===== src/rtl/instr_sequencer.sv =====
// ============================================================================
// instr_sequencer
// ----------------------------------------------------------------------------
// Multi-cycle issue/control FSM for a small MIPS-style datapath. It accepts
// one 32-bit instruction per valid/ready handshake. It then sequences the
// register-file read, the ALU operation and either a register write-back or a
// beq resolution, and it maintains an 8-bit program counter.
//
// Instruction word layout (field positions are fixed by the decode path):
//   opcode[31:26] rs[23:21] rt[18:16] rd[13:11] funct[5:0] imm[15:0]
//
// Supported encodings:
//   R-type (opcode 000000): funct 0x20 add, 0x22 sub, 0x24 and, 0x25 or,
//                           0x2A slt; the result is written to rd.
//   beq    (opcode 000100): compares rs and rt with the ALU eq operation;
//                           when taken, pc = pc + 1 + imm[PC_W-1:0].
//   addi   (opcode 001000): only when the build macro SEQ_ADDI_EN is defined.
//                           Operand B is imm[ALU_W-1:0] and the result is
//                           written to rt. Without the macro this opcode is
//                           illegal.
//   Any other encoding retires as illegal: done and illegal pulse together
//   and the pc advances by one.
//
// Flow: IDLE -> DECODE -> READ -> EXEC -> (WB | BRANCH) -> IDLE.
// A legal instruction retires (done pulse) 4 cycles after its accept edge.
// An illegal instruction retires 1 cycle after its accept edge. The sequencer
// is back in IDLE with instr_ready high during the done cycle.
//
// Parameters:
//   PC_W    program counter width (pc wraps modulo 2**PC_W, PC_W <= 16)
//   DATA_W  register-file data width (must exceed ALU_W)
//   ALU_W   ALU operand/result width; operands are rf data[ALU_W-1:0]
//
// Ports:
//   clk          in   rising-edge clock for all state
//   reset        in   synchronous active-high reset; aborts any instruction
//   instr_valid  in   instruction word present
//   instr_ready  out  high in IDLE only
//   instr        in   32-bit instruction word
//   rf_ra1/ra2   out  register-file read addresses (rs / rt)
//   rf_rd1/rd2   in   combinational register-file read data
//   rf_we        out  one-cycle write-enable pulse
//   rf_wa/wd     out  write address / write data ({zeros, alu result})
//   alu_a/alu_b  out  ALU operands, held outside READ/EXEC
//   alu_opcode   out  000 add, 001 sub, 010 and, 011 or, 100 slt, 101 eq
//   alu_result   in   ALU result, sampled at the end of EXEC
//   alu_zero     in   ALU zero flag, sampled at the end of EXEC
//   pc           out  current program counter
//   done         out  one-cycle retire pulse
//   illegal      out  one-cycle pulse together with done on a bad encoding
// ============================================================================
module instr_sequencer #(
    parameter int PC_W   = 8,
    parameter int DATA_W = 8,
    parameter int ALU_W  = 4
) (
    input  logic              clk,
    input  logic              reset,
    input  logic              instr_valid,
    output logic              instr_ready,
    input  logic [31:0]       instr,
    output logic [2:0]        rf_ra1,
    output logic [2:0]        rf_ra2,
    input  logic [DATA_W-1:0] rf_rd1,
    input  logic [DATA_W-1:0] rf_rd2,
    output logic              rf_we,
    output logic [2:0]        rf_wa,
    output logic [DATA_W-1:0] rf_wd,
    output logic [ALU_W-1:0]  alu_a,
    output logic [ALU_W-1:0]  alu_b,
    output logic [2:0]        alu_opcode,
    input  logic [ALU_W-1:0]  alu_result,
    input  logic              alu_zero,
    output logic [PC_W-1:0]   pc,
    output logic              done,
    output logic              illegal
);

    // ------------------------------------------------------------------------
    // Constants
    // ------------------------------------------------------------------------
    localparam logic [2:0] S_IDLE   = 3'd0;
    localparam logic [2:0] S_DECODE = 3'd1;
    localparam logic [2:0] S_READ   = 3'd2;
    localparam logic [2:0] S_EXEC   = 3'd3;
    localparam logic [2:0] S_WB     = 3'd4;
    localparam logic [2:0] S_BRANCH = 3'd5;

    localparam logic [5:0] OP_RTYPE = 6'b000000;
    localparam logic [5:0] OP_BEQ   = 6'b000100;
`ifdef SEQ_ADDI_EN
    localparam logic [5:0] OP_ADDI  = 6'b001000;
`endif

    localparam logic [5:0] FN_ADD = 6'h20;
    localparam logic [5:0] FN_SUB = 6'h22;
    localparam logic [5:0] FN_AND = 6'h24;
    localparam logic [5:0] FN_OR  = 6'h25;
    localparam logic [5:0] FN_SLT = 6'h2A;

    localparam logic [2:0] ALU_ADD = 3'b000;
    localparam logic [2:0] ALU_SUB = 3'b001;
    localparam logic [2:0] ALU_AND = 3'b010;
    localparam logic [2:0] ALU_OR  = 3'b011;
    localparam logic [2:0] ALU_SLT = 3'b100;
    localparam logic [2:0] ALU_EQ  = 3'b101;

    // ------------------------------------------------------------------------
    // Helpers
    // ------------------------------------------------------------------------

    // Next sequential pc plus an optional branch offset, modulo 2**PC_W.
    function automatic logic [PC_W-1:0] pc_advance(input logic [PC_W-1:0] pc_cur,
                                                   input logic [PC_W-1:0] offs);
        return pc_cur + offs + {{(PC_W-1){1'b0}}, 1'b1};
    endfunction

    // Zero-extend an ALU result to register-file width.
    function automatic logic [DATA_W-1:0] widen_result(input logic [ALU_W-1:0] r);
        return {{(DATA_W-ALU_W){1'b0}}, r};
    endfunction

    // ------------------------------------------------------------------------
    // State registers
    // ------------------------------------------------------------------------
    logic [2:0]        state_q,  state_d;
    logic [31:0]       instr_q,  instr_d;
    logic [2:0]        op_q,     op_d;      // decoded ALU operation
    logic              branch_q, branch_d;  // instruction is beq
    logic              addi_q,   addi_d;    // instruction is addi
    logic [2:0]        ra1_q,    ra1_d;
    logic [2:0]        ra2_q,    ra2_d;
    logic [ALU_W-1:0]  a_q,      a_d;
    logic [ALU_W-1:0]  b_q,      b_d;
    logic [2:0]        aluop_q,  aluop_d;
    logic [ALU_W-1:0]  res_q,    res_d;
    logic              zero_q,   zero_d;
    logic              we_q,     we_d;
    logic [2:0]        wa_q,     wa_d;
    logic [DATA_W-1:0] wd_q,     wd_d;
    logic [PC_W-1:0]   pc_q,     pc_d;
    logic              done_q,   done_d;
    logic              ill_q,    ill_d;

    // ------------------------------------------------------------------------
    // Field extraction from the latched instruction
    // ------------------------------------------------------------------------
    logic [5:0]      f_opcode;
    logic [5:0]      f_funct;
    logic [2:0]      f_rs;
    logic [2:0]      f_rt;
    logic [2:0]      f_rd;
    logic [PC_W-1:0] f_imm_pc;
    logic [ALU_W-1:0] f_imm_alu;

    assign f_opcode  = instr_q[31:26];
    assign f_funct   = instr_q[5:0];
    assign f_rs      = instr_q[23:21];
    assign f_rt      = instr_q[18:16];
    assign f_rd      = instr_q[13:11];
    assign f_imm_pc  = instr_q[PC_W-1:0];
    assign f_imm_alu = instr_q[ALU_W-1:0];

    // Several instruction bits and the upper register-data bits are don't-care
    // for this datapath; fold them here so they are consumed explicitly.
    logic unused_bits;
    assign unused_bits = ^{instr_q, rf_rd1, rf_rd2};

    // ------------------------------------------------------------------------
    // Decode
    // ------------------------------------------------------------------------
    logic       dec_legal;
    logic       dec_branch;
    logic       dec_addi;
    logic [2:0] dec_op;

    always_comb begin
        dec_legal  = 1'b0;
        dec_branch = 1'b0;
        dec_addi   = 1'b0;
        dec_op     = ALU_ADD;
        case (f_opcode)
            OP_RTYPE: begin
                dec_legal = 1'b1;
                case (f_funct)
                    FN_ADD:  dec_op = ALU_ADD;
                    FN_SUB:  dec_op = ALU_SUB;
                    FN_AND:  dec_op = ALU_AND;
                    FN_OR:   dec_op = ALU_OR;
                    FN_SLT:  dec_op = ALU_SLT;
                    default: dec_legal = 1'b0;
                endcase
            end
            OP_BEQ: begin
                dec_legal  = 1'b1;
                dec_branch = 1'b1;
                dec_op     = ALU_EQ;
            end
`ifdef SEQ_ADDI_EN
            OP_ADDI: begin
                dec_legal = 1'b1;
                dec_addi  = 1'b1;
                dec_op    = ALU_ADD;
            end
`endif
            default: ;
        endcase
    end

    // addi writes rt; R-type writes rd. Register 0 is never written.
    logic [2:0] wr_addr;
    assign wr_addr = addi_q ? f_rt : f_rd;

    // ------------------------------------------------------------------------
    // Next-state logic
    // ------------------------------------------------------------------------
    always_comb begin
        state_d  = state_q;
        instr_d  = instr_q;
        op_d     = op_q;
        branch_d = branch_q;
        addi_d   = addi_q;
        ra1_d    = ra1_q;
        ra2_d    = ra2_q;
        a_d      = a_q;
        b_d      = b_q;
        aluop_d  = aluop_q;
        res_d    = res_q;
        zero_d   = zero_q;
        we_d     = 1'b0;
        wa_d     = wa_q;
        wd_d     = wd_q;
        pc_d     = pc_q;
        done_d   = 1'b0;
        ill_d    = 1'b0;

        case (state_q)
            // Wait for a handshake; latch the whole word.
            S_IDLE: begin
                if (instr_valid) begin
                    instr_d = instr;
                    state_d = S_DECODE;
                end
            end

            // Classify; present read addresses for READ, or retire illegal.
            S_DECODE: begin
                if (dec_legal) begin
                    op_d     = dec_op;
                    branch_d = dec_branch;
                    addi_d   = dec_addi;
                    ra1_d    = f_rs;
                    ra2_d    = f_rt;
                    state_d  = S_READ;
                end else begin
                    done_d  = 1'b1;
                    ill_d   = 1'b1;
                    pc_d    = pc_advance(pc_q, '0);
                    state_d = S_IDLE;
                end
            end

            // Register-file data is combinational; capture ALU operands.
            S_READ: begin
                a_d     = rf_rd1[ALU_W-1:0];
                b_d     = addi_q ? f_imm_alu : rf_rd2[ALU_W-1:0];
                aluop_d = op_q;
                state_d = S_EXEC;
            end

            // ALU is combinational on the held operands; capture its outputs.
            S_EXEC: begin
                res_d   = alu_result;
                zero_d  = alu_zero;
                state_d = branch_q ? S_BRANCH : S_WB;
            end

            S_WB: begin
                if (wr_addr != 3'd0) begin
                    we_d = 1'b1;
                    wa_d = wr_addr;
                    wd_d = widen_result(res_q);
                end
                done_d  = 1'b1;
                pc_d    = pc_advance(pc_q, '0);
                state_d = S_IDLE;
            end

            S_BRANCH: begin
                done_d  = 1'b1;
                pc_d    = pc_advance(pc_q, zero_q ? f_imm_pc : '0);
                state_d = S_IDLE;
            end

            default: state_d = S_IDLE;
        endcase
    end

    // ------------------------------------------------------------------------
    // Registers; reset clears everything so a mid-instruction reset leaves
    // no write, no pc update and no retire pulse.
    // ------------------------------------------------------------------------
    always_ff @(posedge clk) begin
        if (reset) begin
            state_q  <= S_IDLE;
            instr_q  <= '0;
            op_q     <= ALU_ADD;
            branch_q <= 1'b0;
            addi_q   <= 1'b0;
            ra1_q    <= '0;
            ra2_q    <= '0;
            a_q      <= '0;
            b_q      <= '0;
            aluop_q  <= ALU_ADD;
            res_q    <= '0;
            zero_q   <= 1'b0;
            we_q     <= 1'b0;
            wa_q     <= '0;
            wd_q     <= '0;
            pc_q     <= '0;
            done_q   <= 1'b0;
            ill_q    <= 1'b0;
        end else begin
            state_q  <= state_d;
            instr_q  <= instr_d;
            op_q     <= op_d;
            branch_q <= branch_d;
            addi_q   <= addi_d;
            ra1_q    <= ra1_d;
            ra2_q    <= ra2_d;
            a_q      <= a_d;
            b_q      <= b_d;
            aluop_q  <= aluop_d;
            res_q    <= res_d;
            zero_q   <= zero_d;
            we_q     <= we_d;
            wa_q     <= wa_d;
            wd_q     <= wd_d;
            pc_q     <= pc_d;
            done_q   <= done_d;
            ill_q    <= ill_d;
        end
    end

    // ------------------------------------------------------------------------
    // Outputs
    // ------------------------------------------------------------------------
    assign instr_ready = (state_q == S_IDLE);
    assign rf_ra1      = ra1_q;
    assign rf_ra2      = ra2_q;
    assign rf_we       = we_q;
    assign rf_wa       = wa_q;
    assign rf_wd       = wd_q;
    assign alu_a       = a_q;
    assign alu_b       = b_q;
    assign alu_opcode  = aluop_q;
    assign pc          = pc_q;
    assign done        = done_q;
    assign illegal     = ill_q;

endmodule


===== config.mk =====
export PLATFORM = asap7
export DESIGN_NAME = instr_sequencer
export DESIGN_NICKNAME = d
export VERILOG_FILES = /design/src/rtl/instr_sequencer.sv
export SDC_FILE = /design/constraint.sdc
export NUM_CORES = 1
export LEC_CHECK = 0
export BUFFER_PORTS_ARGS = -buffer_cell BUFx2_ASAP7_75t_R
export CAP_MARGIN = 15
export CORE_UTILIZATION = 46
export CORNER = BC
export DETAILED_ROUTE_END_ITERATION = 16
export PLACE_DENSITY_LB_ADDON = 0.25
export SLEW_MARGIN = 20
export SYNTH_ARGS = -nofsm -noshare
export SYNTH_HDL_FRONTEND = slang
export SYNTH_SLANG_ARGS = --single-unit

===== constraint.sdc =====
# times in ps, capacitances in fF
create_clock -name clk -period 280 [get_ports clk]
set_input_delay 42 -clock clk [delete_from_list [all_inputs] [get_ports clk]]
set_output_delay 42 -clock clk [all_outputs]
set_load 5 [all_outputs]

==> results of run 1 <==
-- power groups by stage --
| stage | logic [mW] | clock network, mW | registers (mW) |
|---|---|---|---|
| floorplan | 0.0855 | 0 | 0.417 |
| CTS | 0.103 | 0.237 | 0.404 |
| global route | 0.108 | 0.250 | 0.405 |
| finish | 0.103 | 0.235 | 0.404 |
| detailed placement | 0.103 | 0 | 0.419 |
| global placement | 0.102 | 0 | 0.419 |
-- metal layers --
layer,vias to the layer above,share of wire (%)
M2,1926,39
M1,1501,-
M7,-,0
M4,60,8.2
M5,0,6.0
M6,0,0
M3,170,46
-- cells by family (layout without fill, tap and decap cells) --
kind of cell	Yosys count	after routing	share of synthesized area (%)
AOI/OAI and AO/OA	124	124	26.96
xor gates and xnor gates	10	10	3.176
adders and majority gates	2	2	0.6521
buffers and inverters	90	159	10.46
DFF	70	70	39.69
other	1	4	0.08506
and+or+nand+nor	107	107	18.97
-- flip-flops by register name (all words and copies together), names as in the netlist, 4 cells and up --
name     flops
pc           8
instr_q     23
rf_wd        4
alu_a        4
res_q        4
alu_b        4
-- worst max-delay path: cells and delay by family (launching register included) --
| family | cells | cell delay (ps) |
|---|---|---|
| AOI/OAI and AO/OA | 5 | 121 |
| xor gates and xnor gates | 1 | 15 |
| adders and majority gates | 1 | 23 |
| buffers and inverters | 1 | 9 |
| DFF | 1 | 42 |
| and+or+nand+nor | 2 | 48 |
-- cell type report --
| cell class | count | area, um2 | area share, % |
|---|---|---|---|
| timing repair buffer | 86 | 6.444 | 10.95 |
| sequential | 70 | 20.41 | 34.70 |
| inverter | 57 | 2.508 | 4.263 |
| clock buffer | 12 | 1.079 | 1.834 |
| tie | 4 | 0.1750 | 0.2974 |
| clock inverter | 4 | 0.3499 | 0.5948 |
| tap | 76 | 2.216 | 3.767 |
| multi-input combinational | 243 | 25.65 | 43.59 |
-- synthesized netlist by cell type, drive strengths merged, types with 2 or more instances --
master	number	area, um2
OR2	11	0.9914
INV	57	2.508
OAI22	5	0.7290
XNOR2	10	1.633
AO21	31	2.726
AO221	5	0.7436
AND3	11	0.9623
OA21	14	1.429
BUF	33	2.872
OA211	58	6.765
DFFHQN	70	20.41
NOR3	2	0.3208
NOR2	11	0.9623
OR4	4	0.4082
OAI21	3	0.3499
NAND2	29	2.537
AND2	13	1.196
OR3	24	2.158
AOI21	4	0.4666
-- cells in the final DEF, fill, tap and decap left out, types with 5 or more instances in the layout --
cell type  count
OA211x2       58
BUFx2         84
DFFHQNx1      70
BUFx3         12
OR3x1         22
OR2x2         10
AO21x1        30
AND3x1        11
NAND2x1       29
XNOR2x2        8
OAI22x1        5
OA21x2        14
NOR2x1        10
AND2x2        12
INVx1         56
-- final timing paths --
path | slack (ps) | to | depth (start not counted)
max | 22 | pc[6] | 10
min | 7 | op_q[1] | 2
max reg2reg | 22 | pc[6] | 10
min reg2reg | 48 | op_q[2] | 3
-- stage by stage --
| stage | std cells | util (%) | hold slack, ps |
|---|---|---|---|
| floorplan | 407 | - | 44.14 |
| global placement | 536 | 53.13 | 45.82 |
| detailed placement | 536 | 53.13 | 46.06 |
| CTS | 552 | 54.45 | 6.132 |
| global route | 552 | 54.45 | 3.749 |
| finish | 552 | 54.45 | 7.191 |
==> metrics, run 1 <==
total power 742.4 uW; post-route setup slack 21.51 ps; Site Rows 38; Worst-Margin Slew 76.11 ps; mean post-synth cell area 0.1273 um2; CTS tree done; most used cell, CP OA211x2; Sequential Power Share 54.4%; ys flop type DFFHQNx1; Gate power share 13.9%; M2 WL 377 um; Post-CTS Setup Inserts 0; filler cell count 600; slowest CP cell DFFHQNx1; Mapped Cells 404; M4 wire length 78 um; clock power share 31.7%; Max Freq 3869 MHz; CP Capture Type flip-flop; CP startpoint kind flip-flop; gr busiest metal M2; fraction of registers with async set/reset 0%; vias 3,657; global-route wire length before repair 1.599 mm; Max-Cap Viols 0; die width 12.57 um; die area 158.1 um2; switching portion of total power 28.27%; Critical Path RT 327 ps; Worst Setup Path Type reg2reg; worst vdd ir 3.742 mV; H-tree depth 3; Starting Density 47.60%; Final Setup Violations 0; post-DP HPWL 690.7 um; NetSw 209.9 uW; critical path fanouts, max 4; RSZ-0062 raised after global routing false; Ports 96; Post-DRT Antenna Nets 0; DP Worst Slack 18.07 ps; PD cells 12,620 nW/um2; clk slew on worst S/H paths 28 ps; vias in the first global route 3,670; CP Cell Sequence OA21x2 -> INVx1 -> FAx1 -> AND2x2 -> OR4x1 -> OA211x2 -> AO221x1 -> OA211x2 -> XNOR2x1 -> OA211x2; maximum clock path buffer count 2; placer congestion estimate 0.5276; Leak 38.51 nW; CP max stage delay 42 ps; wire per inst 1.732 um; FF+latch count, synth 70; ant diodes 0; status finished, final reports clean; post_cts resized 0; DR iter-0 viols 124; clk sinks 70; largest net degree at the start of global routing 39; GR Layer Usage M3 14.35%; Tot GR Track Use 7.552%; CP startpoint zero_q; hold_buf cts 0; Post-layout nets 528; M4 Use GR 2.638%; Distinct cells, synth 40; Worst-Skew Late Latency 47 ps; Die Height 12.57 um; DR pass1 iterations 4; Tcrit/Tclk final 92.32%; Pint 532.4 uW; Port Buf Inserts 74; placed cell area 57.40 um2; hold_sp reset; WL final 956 um; vias per cell 6.625; final instance area 58.83 um2; Num CTS Buffers 9; DR WL M3 443 um; Area Overhead vs Synth 14.40%; final-report hold violation count 0; arrival time worst endpoint 305 ps; layout cell share with drive strength beyond 1 45.17%; M2 Usage GRT 16.18%; Post-Syn Area 51.42 um2; min cycle time layout 258.5 ps; synthesis warning total 1; # DRC 0; r2r startpoint zero_q; worst clock skew 3.736 ps; setup TNS 0 ps; post-synthesis sequential area ratio 39.69%; GRT overflow 0; Pins Over Slew Limit 0; Hold Path Class in2reg; core area 108.0 um2; Slew HR 76.22%; clock root buffer BUFx2
Note: power is estimated with default switching activity, not from simulation.
==> run 2, diff against run 1 <==
--- a/config.mk
+++ b/config.mk
@@ -11,6 +11,7 @@
 export CORNER = BC
 export DETAILED_ROUTE_END_ITERATION = 16
 export PLACE_DENSITY_LB_ADDON = 0.25
+export REMOVE_ABC_BUFFERS = 1
 export SLEW_MARGIN = 20
 export SYNTH_ARGS = -nofsm -noshare
 export SYNTH_HDL_FRONTEND = slang
==> run 2 against run 1 <==
  * Register-to-register slack got worse by 16 ps
  * Sequential share of layout area decreased by 0.37 points
  * Flip-flop and latch count unchanged
  * Global-route usage decreased by 0.12 points
  * Highest routed layer unchanged
  * Clock power increased by 20%
  * Combinational power about the same
==> metrics, run 2 (same netlist as run 1, synthesis figures left out) <==
final instance area 59.47 um2 (+1.1%); Worst-Skew Late Latency 49 ps (+2 ps); filler cell count 561 (-6.5%); Max-Cap Viols 0 (unchanged); Die Height 12.57 um (unchanged); WHS Endpoint op_q[1]; H-tree depth 3 (unchanged); Critical Path RT 328 ps (about the same); M2 WL 398 um (+5.6%); max FFs per register 23 (unchanged); clk slew on worst S/H paths 32 ps (+4 ps); vias in the first global route 3,526 (-3.9%); wire per inst 1.712 um (-1.1%); # DRC 0 (unchanged); Pins Over Slew Limit 0 (unchanged); FF-to-FF setup slack 5 ps (-16 ps); FF-to-FF path depth 10 (unchanged); Hold Slack 4.780 ps (-2.410 ps); post_cts resized 0 (unchanged); vias 3,709 (+1.4%); RSZ-0062 raised after global routing false; WL final 947 um (-0.94%); worst clock skew 4.210 ps (+0.4741 ps); Ports 96 (unchanged); ant diodes 0 (unchanged); Post-CTS Setup Inserts 0 (unchanged); largest net degree at the start of global routing 35 (-10%); Tcrit/Tclk final 98.05% (+5.7 points); die area 158.1 um2 (unchanged); Area Overhead vs Synth 15.65%; Worst-Margin Slew 80.17 ps (+4.058 ps); GRT overflow 0 (unchanged); global-route wire length before repair 1.569 mm (-1.9%); maximum clock path buffer count 2 (unchanged); clock root buffer BUFx2; status finished, final reports clean; Leak 39.14 nW (+1.6%); CP startpoint kind flip-flop; Post-layout nets 529 (+0.19%); Placed Instances 535 (-0.19%); fin cells 553 (+0.18%); Tot GR Track Use 7.428% (-0.12 points); hold_buf cts 0 (unchanged); final-report hold violation count 0 (unchanged); worst vdd ir 7.379 mV (+97%); hold_sp reset; placer congestion estimate 0.5350 (+1.4%); vias per cell 6.707 (+1.2%); DR WL M3 415 um (-6.3%); die width 12.57 um (unchanged); commonest cells after routing, fill and taps aside 84 x BUFx2, 70 x DFFHQNx1, 58 x OA211x2, 56 x INVx1, 30 x AO21x1; core area 108.0 um2 (unchanged); Final Core Density 55.05% (+0.59 points); CTS tree done; critical path fanouts, max 4 (unchanged); CP Capture Type flip-flop; arrival time worst endpoint 323 ps (+18 ps); Final Setup Violations 0 (unchanged); min cycle time layout 274.5 ps (+16.04 ps); layout cell share with drive strength beyond 1 45.07% (-0.095 points); Hold Crit Depth 2 (unchanged); clk sinks 70 (unchanged); Num CTS Buffers 9 (unchanged); Site Rows 38 (unchanged); Starting Density 47.60% (unchanged); most common cell after layout, fill and taps aside BUFx2; PD cells 13,260 nW/um2 (+5.1%); Hold Path Class in2reg; Max Freq 3643 MHz (-5.8%); DR pass1 iterations 4 (unchanged); Slew HR 74.95% (-1.3 points); Post-DRT Antenna Nets 0 (unchanged); Worst Setup Path Type reg2reg; M4 wire length 86 um (+10%); DR iter-0 viols 97 (-22%); placed cell area 57.31 um2 (-0.15%); Port Buf Inserts 74 (unchanged); Reg2Reg Capture Point pc[6]; Largest Register instr_q; post-DP HPWL 691.2 um (about the same); r2r startpoint zero_q
-- run 2: where the power goes --
| part | internal (mW) | total [mW] | switching, mW |
|---|---|---|---|
| sequential | 0.392 | 0.404 | 0.0116 |
| clock | 0.118 | 0.282 | 0.164 |
| combinational | 0.0507 | 0.103 | 0.0528 |
-- run 2: worst max-delay path by stage --
stage	to	start	cells past startpoint	slack, ps
finish	pc[6]	zero_q	10	5
global route	pc[6]	zero_q	10	1
CTS	pc[6]	zero_q	10	5
detailed placement	pc[6]	zero_q	10	5
global placement	pc[6]	zero_q	10	10
floorplan	pc[6]	zero_q	10	-39
-- run 2: layout make-up --
cell class / count / area, um2 / area share, %
Tap cell: 76 / 2.216 / 3.726
Clock buffer: 11 / 1.210 / 2.035
Tie cell: 4 / 0.1750 / 0.2942
Inverter: 57 / 2.508 / 4.217
Timing Repair Buffer: 87 / 6.576 / 11.06
Clock inverter: 5 / 0.7873 / 1.324
Sequential cell: 70 / 20.41 / 34.32
Multi-Input combinational cell: 243 / 25.59 / 43.03
-- run 2: critical path, cell delays in order (launching register included) --
cell and delay [ps]:
DFFHQNx1 49, OA21x2 23, INVx1 11, FAx1 24, AND2x2 22, OR4x1 26, OA211x2 32, AO221x1 21
OA211x2 27, XNOR2x1 15, OA211x2 22
-- run 2: per-layer routing --
layer	GRT usage (%)	up-vias	share of wire, %
M1	-	1504	-
M2	17.15	1955	42
M3	12.99	203	44
M4	3.082	47	9.1
M5	3.511	0	4.9
M6	0	0	0
M7	0	-	0
-- run 2: stage by stage --
| step | total power [mW] | TNS (ps) | worst slack, ps |
|---|---|---|---|
| after floorplan | 0.4920 | -62.52 | -39.44 |
| after global placement | 0.5208 | 0 | 9.859 |
| after detailed placement | 0.5217 | 0 | 4.759 |
| after CTS | 0.7925 | 0 | 4.749 |
| after global routing | 0.8094 | 0 | 1.337 |
| final | 0.7888 | 0 | 5.473 |
==> run 3, diff against run 2 <==
--- a/config.mk
+++ b/config.mk
@@ -7,7 +7,7 @@
 export LEC_CHECK = 0
 export BUFFER_PORTS_ARGS = -buffer_cell BUFx2_ASAP7_75t_R
 export CAP_MARGIN = 15
-export CORE_UTILIZATION = 46
+export CORE_UTILIZATION = 36
 export CORNER = BC
 export DETAILED_ROUTE_END_ITERATION = 16
 export PLACE_DENSITY_LB_ADDON = 0.25
==> run 3 against run 2 <==
  * Utilization decreased by 12 points
  * Cell area decreased by 0.42%
  * Non-clock buffer count fell by 2
  * Critical path depth is the same
==> metrics, run 3 (same netlist as run 1, synthesis figures left out) <==
M4 Use GR 2.471% (-0.61 points); Post-layout nets 527 (-0.38%); status finished, final reports clean; FF-to-FF path depth 10 (unchanged); Critical Path RT 326 ps (-2 ps); largest net degree at the start of global routing 57 (+63%); Final Core Density 42.94% (-12 points); Worst-Skew Late Latency 47 ps (-2 ps); Die Height 13.95 um (+11%); Reg2Reg Capture Point pc[6]; Hold Slack 6.841 ps (+2.061 ps); Pint 555.2 uW (-0.90%); vias per cell 6.503 (-3.0%); vias in the first global route 3,535 (+0.26%); M2 Usage GRT 14.69% (-2.5 points); CP Capture Type flip-flop; Final Setup Violations 0 (unchanged); clock root buffer BUFx4; CP endpoint pc[6]; vias 3,648 (-1.6%); Num CTS Buffers 9 (unchanged); CP startpoint kind flip-flop; r2r startpoint zero_q; worst vdd ir 2.961 mV (-60%); Hold Path Class in2reg; WL final 975 um (+3.0%); CP startpoint zero_q; critical path fanouts, max 3 (-1); worst clock skew 3.087 ps (-1.123 ps); core area 137.9 um2 (+28%); Area Overhead vs Synth 15.17%; Max Freq 3841 MHz (+5.4%); Worst-Margin Slew 84.94 ps (+4.778 ps); wire per inst 1.738 um (+1.5%); PD cells 12,920 nW/um2 (-2.6%); Slew HR 73.46% (-1.5 points); arrival time worst endpoint 307 ps (-16 ps); die width 13.95 um (+11%); CTS tree done; Largest Register instr_q; DR pass1 iterations 3 (-1); placer congestion estimate 0.5117 (-4.4%); Leak 38.68 nW (-1.2%); Site Rows 43 (+13%); global-route wire length before repair 1.625 mm (+3.6%); FF-to-FF setup slack 20 ps (+14 ps); Worst Setup Path Type reg2reg; post-DP HPWL 698.9 um (+1.1%); clock power share 33.6% (-2.1 points); switching portion of total power 27.46% (-1.5 points); RSZ-0062 raised after global routing false; # DRC 0 (unchanged); DR iter-0 viols 73 (-25%); most common cell after layout, fill and taps aside BUFx2; post_cts resized 0 (unchanged); Sequential Power Share 52.8% (+1.6 points); hold_buf cts 0 (unchanged); die area 194.6 um2 (+23%); Max-Cap Viols 0 (unchanged); clk slew on worst S/H paths 18 ps (-13 ps); min cycle time layout 260.4 ps (-14.15 ps); Tot GR Track Use 6.481% (-0.95 points); max FFs per register 23 (unchanged); NetSw 210.2 uW (-8.0%); clk sinks 70 (unchanged); H-tree depth 3 (unchanged); Gate power share 13.5% (+0.4 points); M4 wire length 91 um (+5.8%); filler cell count 739 (+32%); Starting Density 37.28% (-10 points); Post-CTS Setup Inserts 0 (unchanged); final-report hold violation count 0 (unchanged); GR Layer Usage M3 11.53% (-1.5 points); DR WL M3 421 um (+1.4%); gr busiest metal M2; GRT overflow 0 (unchanged); commonest cells after routing, fill and taps aside 74 x BUFx2, 70 x DFFHQNx1, 58 x OA211x2, 56 x INVx1, 30 x AO21x1; Port Buf Inserts 74 (unchanged); maximum clock path buffer count 2 (unchanged); Pins Over Slew Limit 0 (unchanged); M2 WL 411 um (+3.3%); Post-DRT Antenna Nets 0 (unchanged); ant diodes 0 (unchanged); Ports 96 (unchanged); layout cell share with drive strength beyond 1 44.84% (-0.23 points); Tcrit/Tclk final 92.99% (-5.1 points)
run 3: worst min-delay path by stage:
| stage | cells after the start | to | start |
|---|---|---|---|
| 2_1_floorplan | 1 | op_q[1] | reset |
| 6_report | 2 | op_q[1] | reset |
| 4_1_cts | 2 | op_q[1] | reset |
| 5_1_grt | 2 | op_q[1] | reset |
| 3_3_place_gp | 3 | op_q[2] | op_q[2] |
| 3_5_place_dp | 3 | op_q[2] | op_q[2] |
run 3: through the flow:
step | setup WS (ps) | total power, mW | std cells | cell area, um2 | TNS [ps]
final | 19.62 | 0.7654 | 561 | 59.22 | 0
after global routing | 11.86 | 0.7912 | 561 | 59.22 | 0
after CTS | 18.98 | 0.7725 | 561 | 59.22 | 0
after detailed placement | 15.43 | 0.5221 | 545 | 57.61 | 0
after global placement | 17.27 | 0.5216 | 545 | 57.61 | 0
after floorplan | -39.44 | 0.4920 | 374 | 48.68 | -62.52
run 3: power groups by stage:
stage | sequential (mW) | combinational, mW | clock [mW]
CTS | 0.405 | 0.104 | 0.264
global route | 0.405 | 0.109 | 0.277
global placement | 0.418 | 0.103 | 0
detailed placement | 0.418 | 0.104 | 0
floorplan | 0.419 | 0.0728 | 0
finish | 0.404 | 0.104 | 0.257
run 3: area by class of cell:
type / count / area (um2) / share of cell area [%]
Tap cell: 86 / 2.508 / 4.234
Clock inverter: 4 / 0.3499 / 0.5908
Tie cell: 4 / 0.1750 / 0.2954
Clock buffer: 12 / 1.268 / 2.142
Multi-Input combinational cell: 243 / 25.59 / 43.21
Timing Repair Buffer: 85 / 6.415 / 10.83
Inverter: 57 / 2.508 / 4.234
Sequential cell: 70 / 20.41 / 34.47
run 3: worst max-delay path, cell delays in order, from the launching register on:
cell      delay (ps)
DFFHQNx1          45
OA21x2            22
INVx1             10
FAx1              21
AND2x2            20
OR4x1             25
OA211x2           30
AO221x1           21
OA211x2           27
XNOR2x1           15
OA211x2           22
run 3: metal layers:
| layer | share of wire [%] | up-vias |
|---|---|---|
| M3 | 43 | 184 |
| M2 | 42 | 1916 |
| M7 | 0 | - |
| M4 | 9.3 | 48 |
| M6 | 0 | 0 |
| M5 | 5.1 | 0 |
| M1 | - | 1500 |
